==> config.mk <==
export PLATFORM = asap7
export DESIGN_NAME = chacha20_block_scheduler
export DESIGN_NICKNAME = d
export VERILOG_FILES = /design/src/rtl/chacha20_block_scheduler.sv
export SDC_FILE = /design/constraint.sdc
export NUM_CORES = 2
export LEC_CHECK = 0
export ABC_AREA = 1
export BUFFER_PORTS_ARGS = -buffer_cell BUFx2_ASAP7_75t_R
export CAP_MARGIN = 10
export CORE_AREA = 1.5 1.5 66.6 66.8
export CORNER = TC
export DETAILED_ROUTE_END_ITERATION = 10
export DIE_AREA = 0 0 68.1 68.3
export PLACE_DENSITY = 0.55
export SLEW_MARGIN = 20
export SYNTH_ARGS = -nofsm -noshare
export SYNTH_HDL_FRONTEND = slang
export SYNTH_SLANG_ARGS = --single-unit
==> constraint.sdc <==
# times in ps, capacitances in fF
create_clock -name clock -period 520 [get_ports clock]
set_clock_uncertainty 20 [all_clocks]
set_input_delay 78 -clock clock [delete_from_list [all_inputs] [get_ports clock]]
set_output_delay 78 -clock clock [all_outputs]
set_load 2 [all_outputs]
==> src/rtl/chacha20_block_scheduler.sv <==
`default_nettype none
// ============================================================================
//  Module      : chacha20_block_scheduler
//  Description : Drives the serial ChaCha20 round core to produce a run of
//                512-bit keystream blocks. For each block it builds the
//                initial state, pulses the core's set_state, waits out the
//                round latency, applies the feed-forward add and offers the
//                block on a valid/ready port.
//  Revision    : 1.0 - initial release
// ----------------------------------------------------------------------------
//  Ports
//    clock, clear_n        clock, asynchronous active-low reset
//    start, abort          job request strobe / job cancel
//    key, nonce            256-bit key, 96-bit nonce (captured at start)
//    counter_init          block counter of the first block
//    num_blocks            number of blocks to generate (0 = no-op)
//    busy, done, wrap_err  status: not idle / end-of-job pulse / counter wrap
//    enc_set_state         load strobe to the round core
//    enc_clear             clear to the round core
//    enc_round_input       initial state to the round core
//    enc_round_output      20-round result from the round core
//    ks_valid, ks_ready    keystream handshake
//    ks_data, ks_counter   keystream block and the counter it was made with
// ============================================================================
module chacha20_block_scheduler #(
    parameter int ROUND_CYCLES = 80,
    parameter int CNT_W        = 16
) (
    input  logic             clock,
    input  logic             clear_n,
    input  logic             start,
    input  logic             abort,
    input  logic [255:0]     key,
    input  logic [95:0]      nonce,
    input  logic [31:0]      counter_init,
    input  logic [CNT_W-1:0] num_blocks,
    output logic             busy,
    output logic             done,
    output logic             wrap_err,
    output logic             enc_set_state,
    output logic             enc_clear,
    output logic [511:0]     enc_round_input,
    input  logic [511:0]     enc_round_output,
    output logic             ks_valid,
    input  logic             ks_ready,
    output logic [511:0]     ks_data,
    output logic [31:0]      ks_counter
);

    localparam int              CYC_W      = $clog2(ROUND_CYCLES + 1);
    localparam logic [CYC_W-1:0] C_RUN_LAST = CYC_W'(ROUND_CYCLES - 1);
    // "expand 32-byte k", word 0 in the low bits
    localparam logic [127:0]    C_SIGMA    = {32'h6b206574, 32'h79622d32,
                                              32'h3320646e, 32'h61707865};

    typedef enum logic [2:0] {
        S_IDLE = 3'd0,
        S_LOAD = 3'd1,
        S_RUN  = 3'd2,
        S_ADD  = 3'd3,
        S_OUT  = 3'd4,
        S_DONE = 3'd5
    } state_t;

    state_t             r_state;
    state_t             w_next;
    logic [511:0]       r_init;
    logic [511:0]       r_ks_data;
    logic [CNT_W-1:0]   r_remaining;
    logic [CYC_W-1:0]   r_cyc;
    logic               r_wrap_err;
    logic               r_enc_clear;
    logic [511:0]       w_sum;
    logic               w_abort;
    logic               w_last;
    logic               w_wrap;

    // Word 12 of the held initial state doubles as the live block counter.
    assign w_abort = abort && (r_state != S_IDLE);
    assign w_last  = (r_remaining == CNT_W'(1));
    assign w_wrap  = (r_init[415:384] == 32'hFFFF_FFFF);

    // Feed-forward add: independent 32-bit sums, no carry across words.
    generate
        for (genvar i = 0; i < 16; i++) begin : g_add
            assign w_sum[32*i +: 32] = enc_round_output[32*i +: 32] + r_init[32*i +: 32];
        end
    endgenerate

    always_ff @(posedge clock or negedge clear_n) begin
        if (!clear_n) begin
            r_state <= S_IDLE;
        end else begin
            r_state <= w_next;
        end
    end

    always_comb begin
        w_next        = r_state;
        busy          = (r_state != S_IDLE);
        done          = (r_state == S_DONE);
        enc_set_state = (r_state == S_LOAD);
        ks_valid      = (r_state == S_OUT);
        case (r_state)
            S_IDLE: begin
                if (start) begin
                    w_next = (num_blocks == '0) ? S_DONE : S_LOAD;
                end
            end
            S_LOAD: w_next = S_RUN;
            S_RUN: begin
                if (r_cyc == C_RUN_LAST) begin
                    w_next = S_ADD;
                end
            end
            S_ADD:  w_next = S_OUT;
            S_OUT: begin
                if (ks_ready) begin
                    w_next = (w_last || w_wrap) ? S_DONE : S_LOAD;
                end
            end
            S_DONE: w_next = S_IDLE;
            default: w_next = S_IDLE;
        endcase
        if (w_abort) begin
            w_next = S_IDLE;
        end
    end

    always_ff @(posedge clock or negedge clear_n) begin
        if (!clear_n) begin
            r_init      <= '0;
            r_ks_data   <= '0;
            r_remaining <= '0;
            r_cyc       <= '0;
            r_wrap_err  <= 1'b0;
            r_enc_clear <= 1'b1;
        end else begin
            r_enc_clear <= w_abort;
            if (!w_abort) begin
                case (r_state)
                    S_IDLE: begin
                        if (start) begin
                            r_wrap_err <= 1'b0;
                            if (num_blocks != '0) begin
                                r_init      <= {nonce, counter_init, key, C_SIGMA};
                                r_remaining <= num_blocks;
                            end
                        end
                    end
                    S_LOAD: r_cyc <= '0;
                    S_RUN:  r_cyc <= r_cyc + CYC_W'(1);
                    S_ADD:  r_ks_data <= w_sum;
                    S_OUT: begin
                        if (ks_ready) begin
                            r_remaining <= r_remaining - CNT_W'(1);
                            if (!w_last) begin
                                if (w_wrap) begin
                                    r_wrap_err <= 1'b1;
                                end else begin
                                    r_init[415:384] <= r_init[415:384] + 32'd1;
                                end
                            end
                        end
                    end
                    default: ;
                endcase
            end
        end
    end

    assign wrap_err        = r_wrap_err;
    assign enc_clear       = r_enc_clear;
    assign enc_round_input = r_init;
    assign ks_data         = r_ks_data;
    assign ks_counter      = r_init[415:384];

endmodule
`default_nettype wire

==> summary.md <==
| Metric | Value |
|---|---|
| Sum of negative setup slack | 0 ps |
| TritonCTS buffer count | 70 |
| Crit path max fanout | 74 |
| Initial Util | 0.2705 |
| Sum of routed wire segments on M2 | 18630 um |
| Total congestion overflow after global routing | 0 |
| Min setup slack post-route | 34.38 ps |
| Core Area | 4234 um^2 |
| Count leader, synth | INVx1_ASAP7_75t_R |
| Largest cells by area after synthesis | DFFASRHQNx1_ASAP7_75t_R (31%), OAI21x1_ASAP7_75t_R (12%), NOR2x1_ASAP7_75t_R (9.7%), NAND2x1_ASAP7_75t_R (7.5%), AO21x1_ASAP7_75t_R (7.0%) |
| Fin cells | 15530 |
| Routed wire length | 51100 um |
| Vias in the first global route | 96550 |
| ANT nets after route | 0 |
| Number of max-capacitance violations reported | 0 |
| Synth top area share | 0.3062 |
| Worst slew margin | 0.1700 |
| Die Footprint | 4651 um^2 |
| Synthesized instance count | about 9700 |
| Residual DRC | 0 |
| GR Util All Layers | 0.1260 |
| Post-DP HPWL | 42440 um |
| TritonCTS sink count | 925 |
| Cell taking the most area after synthesis | DFFASRHQNx1_ASAP7_75t_R |
| Detailed-router iteration count before antenna repair | 4 |
| Max Buffers Root-to-Sink | 4 |
| Count of input and output buffers | between 1500 and 2000 |
| Share of cells above drive strength 1 | 0.3851 |
| Number of slew-limit violations in the final report | 0 |
| Dominant register cell in the synthesized netlist | DFFASRHQNx1_ASAP7_75t_R |
| Ordered list of cells on the worst path | INVx5 > AND3x2 > NOR2x2 > NOR2x2 > AOI21x1 > OAI21x1 > AOI21x1 > XOR2x1 > BUFx2 > OAI21x1 |
| Number of vias after detailed routing | about 110k |
| Register Area | 350.6 um^2 |
| Count of antenna diodes in the layout | 0 |
| Final cell area excluding filler cells | 1545 um^2 |
| Highest cell delay on the worst timing path | 89 ps |
| Path depth of the worst reg2reg path | 10 |
| Syn_area_per_cell | 0.1186 um^2 |
| Final design utilization | 0.3650 |
| Reg clk slew, reported paths | roughly 16 ps |
| Hold Slack | 18.40 ps |
| Flop2flop setup slack | 34 ps |
| Async set or reset register ratio after synthesis | 1.000 |
| Initial detailed-routing violation count | 1829 |
| Die X-Extent | 68.10 um |
| Pwr per Cell Area | 13060 nW/um^2 |
| CTS root buf | BUFx16f_ASAP7_75t_R |
| Layout fillers | 21430 |
| Min-Delay Path Class | input port to register |
| Launch point of the worst hold path | enc_round_output[36] |
| Result of the run | complete, no violations |
| Maximum ir drop on the vdd rail | 8.362 mV |
| Final Hold Fails | 0 |
| Highest attainable clock frequency | 2059 MHz |
| Post-placement cell count | 12980 |
| Synthesis-to-layout area growth | 34.93% |
| Rows | 241 |
| Worst r2r src | enc_round_input[126] |
| H-tree Lvls | 3 |
| Startpoint-to-endpoint class of the critical path | register to register |
| Die span in y | 68.30 um |
| Area used by multi-input combinational logic | 685.8 um^2 |
| M4 Wirelength | 8267 um |
| Pre-CTS setup slack | 67.63 ps |
| Post-synth top cells | INVx1_ASAP7_75t_R (1707), NOR2x1_ASAP7_75t_R (1274), OAI21x1_ASAP7_75t_R (1188) |
| Routed length per instance | 3.290 um |
| Number of cells on the worst hold path | 5 |
| Final setup viols | 0 |
| Number of library cell types mapped by synthesis | between 40 and 50 |
| Cell area after synthesis | 1145 um^2 |
| CTS tree | built |
| I/O pin cnt | 1979 |
| Worst min-delay path endpoint | ks_data[36] |
| Maximum number of pins on one net before global-route repair | 119 |
| Warnings from Yosys | 1 |
| Final layout net count | 15690 |
| M3 wire length | 21320 um |
| Placement Cell Area | around 1300 um^2 |
| Required time of the critical path | 594 ps |
| Later-pin clock latency in the skew report | 119 ps |
| Unrepaired setup endpoints after global routing | false |
| Critical path data arrival time | between 500 and 600 ps |
| Count of state elements after synthesis | about 930 |
| Actual transition at the worst max-transition pin | about 270 ps |
| Leakage Power | approximately 1100 nW |
| Worst path slowest cell | DFFASRHQNx1_ASAP7_75t_R |
| Global-route wire length before repair | between 60000 and 70000 um |
| Sequential element share of the synthesized area | 0.3062 |
| Postcts setup bufs | 0 |
| Critical register-to-register path endpoint | ks_data[23] |
| Final Total Pwr | 20.17 mW |
| Final cycle utilization of the critical path | 0.9339 |
| RePlAce Congestion | 0.6507 |
| Kind of start point of the critical path | register |
| Critical Path Sink Type | register |
| Final critical-path required period | 485.6 ps |
| Number of vias per cell | 7.110 |
what timing repair did:
item | in CTS | in global routing
resized for setup | 0 | 1
hold buffers | 2431 | 0
endpoints found under the setup margin | 51 | 3
endpoints found under the hold margin | 927 | 0
critical path, delay by kind of cell (launching register included):
| family | cells | cell delay (ps) |
|---|---|---|
| compound gates | 4 | 136 |
| flops | 1 | 89 |
| simple gates | 3 | 90 |
| xor+xnor | 1 | 31 |
| buf+inv | 2 | 77 |
placed cells by master, fill, tap and decap left out, types with 5 or more instances in the layout:
cell type / Yosys / layout
AND2x2_ASAP7_75t_R: 427 / 427
AND3x1_ASAP7_75t_R: 120 / 120
AND4x1_ASAP7_75t_R: 26 / 26
AO21x1_ASAP7_75t_R: 920 / 920
AO22x1_ASAP7_75t_R: 75 / 75
AOI21x1_ASAP7_75t_R: 605 / 605
AOI22x1_ASAP7_75t_R: 27 / 27
BUFx10_ASAP7_75t_R: 0 / 15
BUFx16f_ASAP7_75t_R: 0 / 9
BUFx2_ASAP7_75t_R: 354 / 4343
BUFx24_ASAP7_75t_R: 0 / 64
BUFx3_ASAP7_75t_R: 49 / 62
BUFx6f_ASAP7_75t_R: 9 / 49
DFFASRHQNx1_ASAP7_75t_R: 925 / 925
FAx1_ASAP7_75t_R: 14 / 14
INVx1_ASAP7_75t_R: 1707 / 1705
INVx2_ASAP7_75t_R: 12 / 11
INVx3_ASAP7_75t_R: 2 / 9
INVx4_ASAP7_75t_R: 1 / 12
INVx5_ASAP7_75t_R: 0 / 5
MAJx2_ASAP7_75t_R: 12 / 12
NAND2x1_ASAP7_75t_R: 977 / 977
NAND3x1_ASAP7_75t_R: 19 / 19
NOR2x1_ASAP7_75t_R: 1274 / 1273
NOR2x2_ASAP7_75t_R: 8 / 9
NOR3x1_ASAP7_75t_R: 17 / 17
OA21x2_ASAP7_75t_R: 138 / 138
OA22x2_ASAP7_75t_R: 5 / 5
OAI21x1_ASAP7_75t_R: 1188 / 1188
OAI22x1_ASAP7_75t_R: 137 / 137
OR2x2_ASAP7_75t_R: 32 / 32
OR3x1_ASAP7_75t_R: 57 / 57
OR4x1_ASAP7_75t_R: 6 / 6
TIEHIx1_ASAP7_75t_R: 1 / 925
TIELOx1_ASAP7_75t_R: 1 / 72
XNOR2x1_ASAP7_75t_R: 5 / 5
XNOR2x2_ASAP7_75t_R: 138 / 138
XOR2x1_ASAP7_75t_R: 6 / 6
XOR2x2_ASAP7_75t_R: 337 / 337
registers in the layout, summed over array words and instances (netlist names):
signal           count
enc_clear            1
enc_round_input    385
ks_data            512
r_cyc                7
r_remaining         16
r_state              3
wrap_err             1
per-layer routing:
layer,vias to the layer above,global-route usage
M1,39700,-
M6,8,0.0002359
M2,61060,0.2872
M3,8179,0.2239
M5,36,0.03906
M7,-,0
M4,1461,0.07327
worst max path at each step:
stage,slack [ps],depth (start not counted),start,end
after floorplan,41,14,enc_round_input[126],ks_data[82]
after global routing,5,10,enc_round_input[126],ks_data[23]
final,34,10,enc_round_input[126],ks_data[23]
after CTS,9,10,enc_round_input[126],ks_data[23]
after detailed placement,68,9,enc_round_input[126],ks_data[19]
after global placement,72,9,enc_round_input[126],ks_data[19]
kinds of logic (layout without fill, tap and decap cells):
| kind of cell | count (synthesis) | in the layout | share of synthesized area |
|---|---|---|---|
| AO/OA/AOI/OAI | 3101 | 3101 | 0.2961 |
| AND/OR/NAND/NOR | 2974 | 2974 | 0.2307 |
| buffers and inverters | 2144 | 6299 | 0.09495 |
| flip-flops | 925 | 925 | 0.3062 |
| XOR/XNOR | 486 | 486 | 0.06820 |
| adder cells (fa/ha/maj) | 26 | 26 | 0.003870 |
| other | 2 | 997 | 0.00007638 |
power breakdown:
group	leakage, nW	internal (mW)	total (mW)	switching, mW
clock network	56.9	1.45	2.40	0.952
registers	160	3.60	4.73	1.13
logic	902	5.15	13.0	7.90
total	1120	10.2	20.2	9.98
final cells by class:
type | count | share of cell area
Multi-Input combinational cell | 6587 | 0.4438
Clock inverter | 32 | 0.003066
Tie cell | 997 | 0.02822
Sequential cell | 925 | 0.2269
Tap cell | 725 | 0.01368
Inverter | 1722 | 0.04900
Clock buffer | 89 | 0.02116
Timing Repair Buffer | 4456 | 0.2142
(Power assumes the default switching activity.)
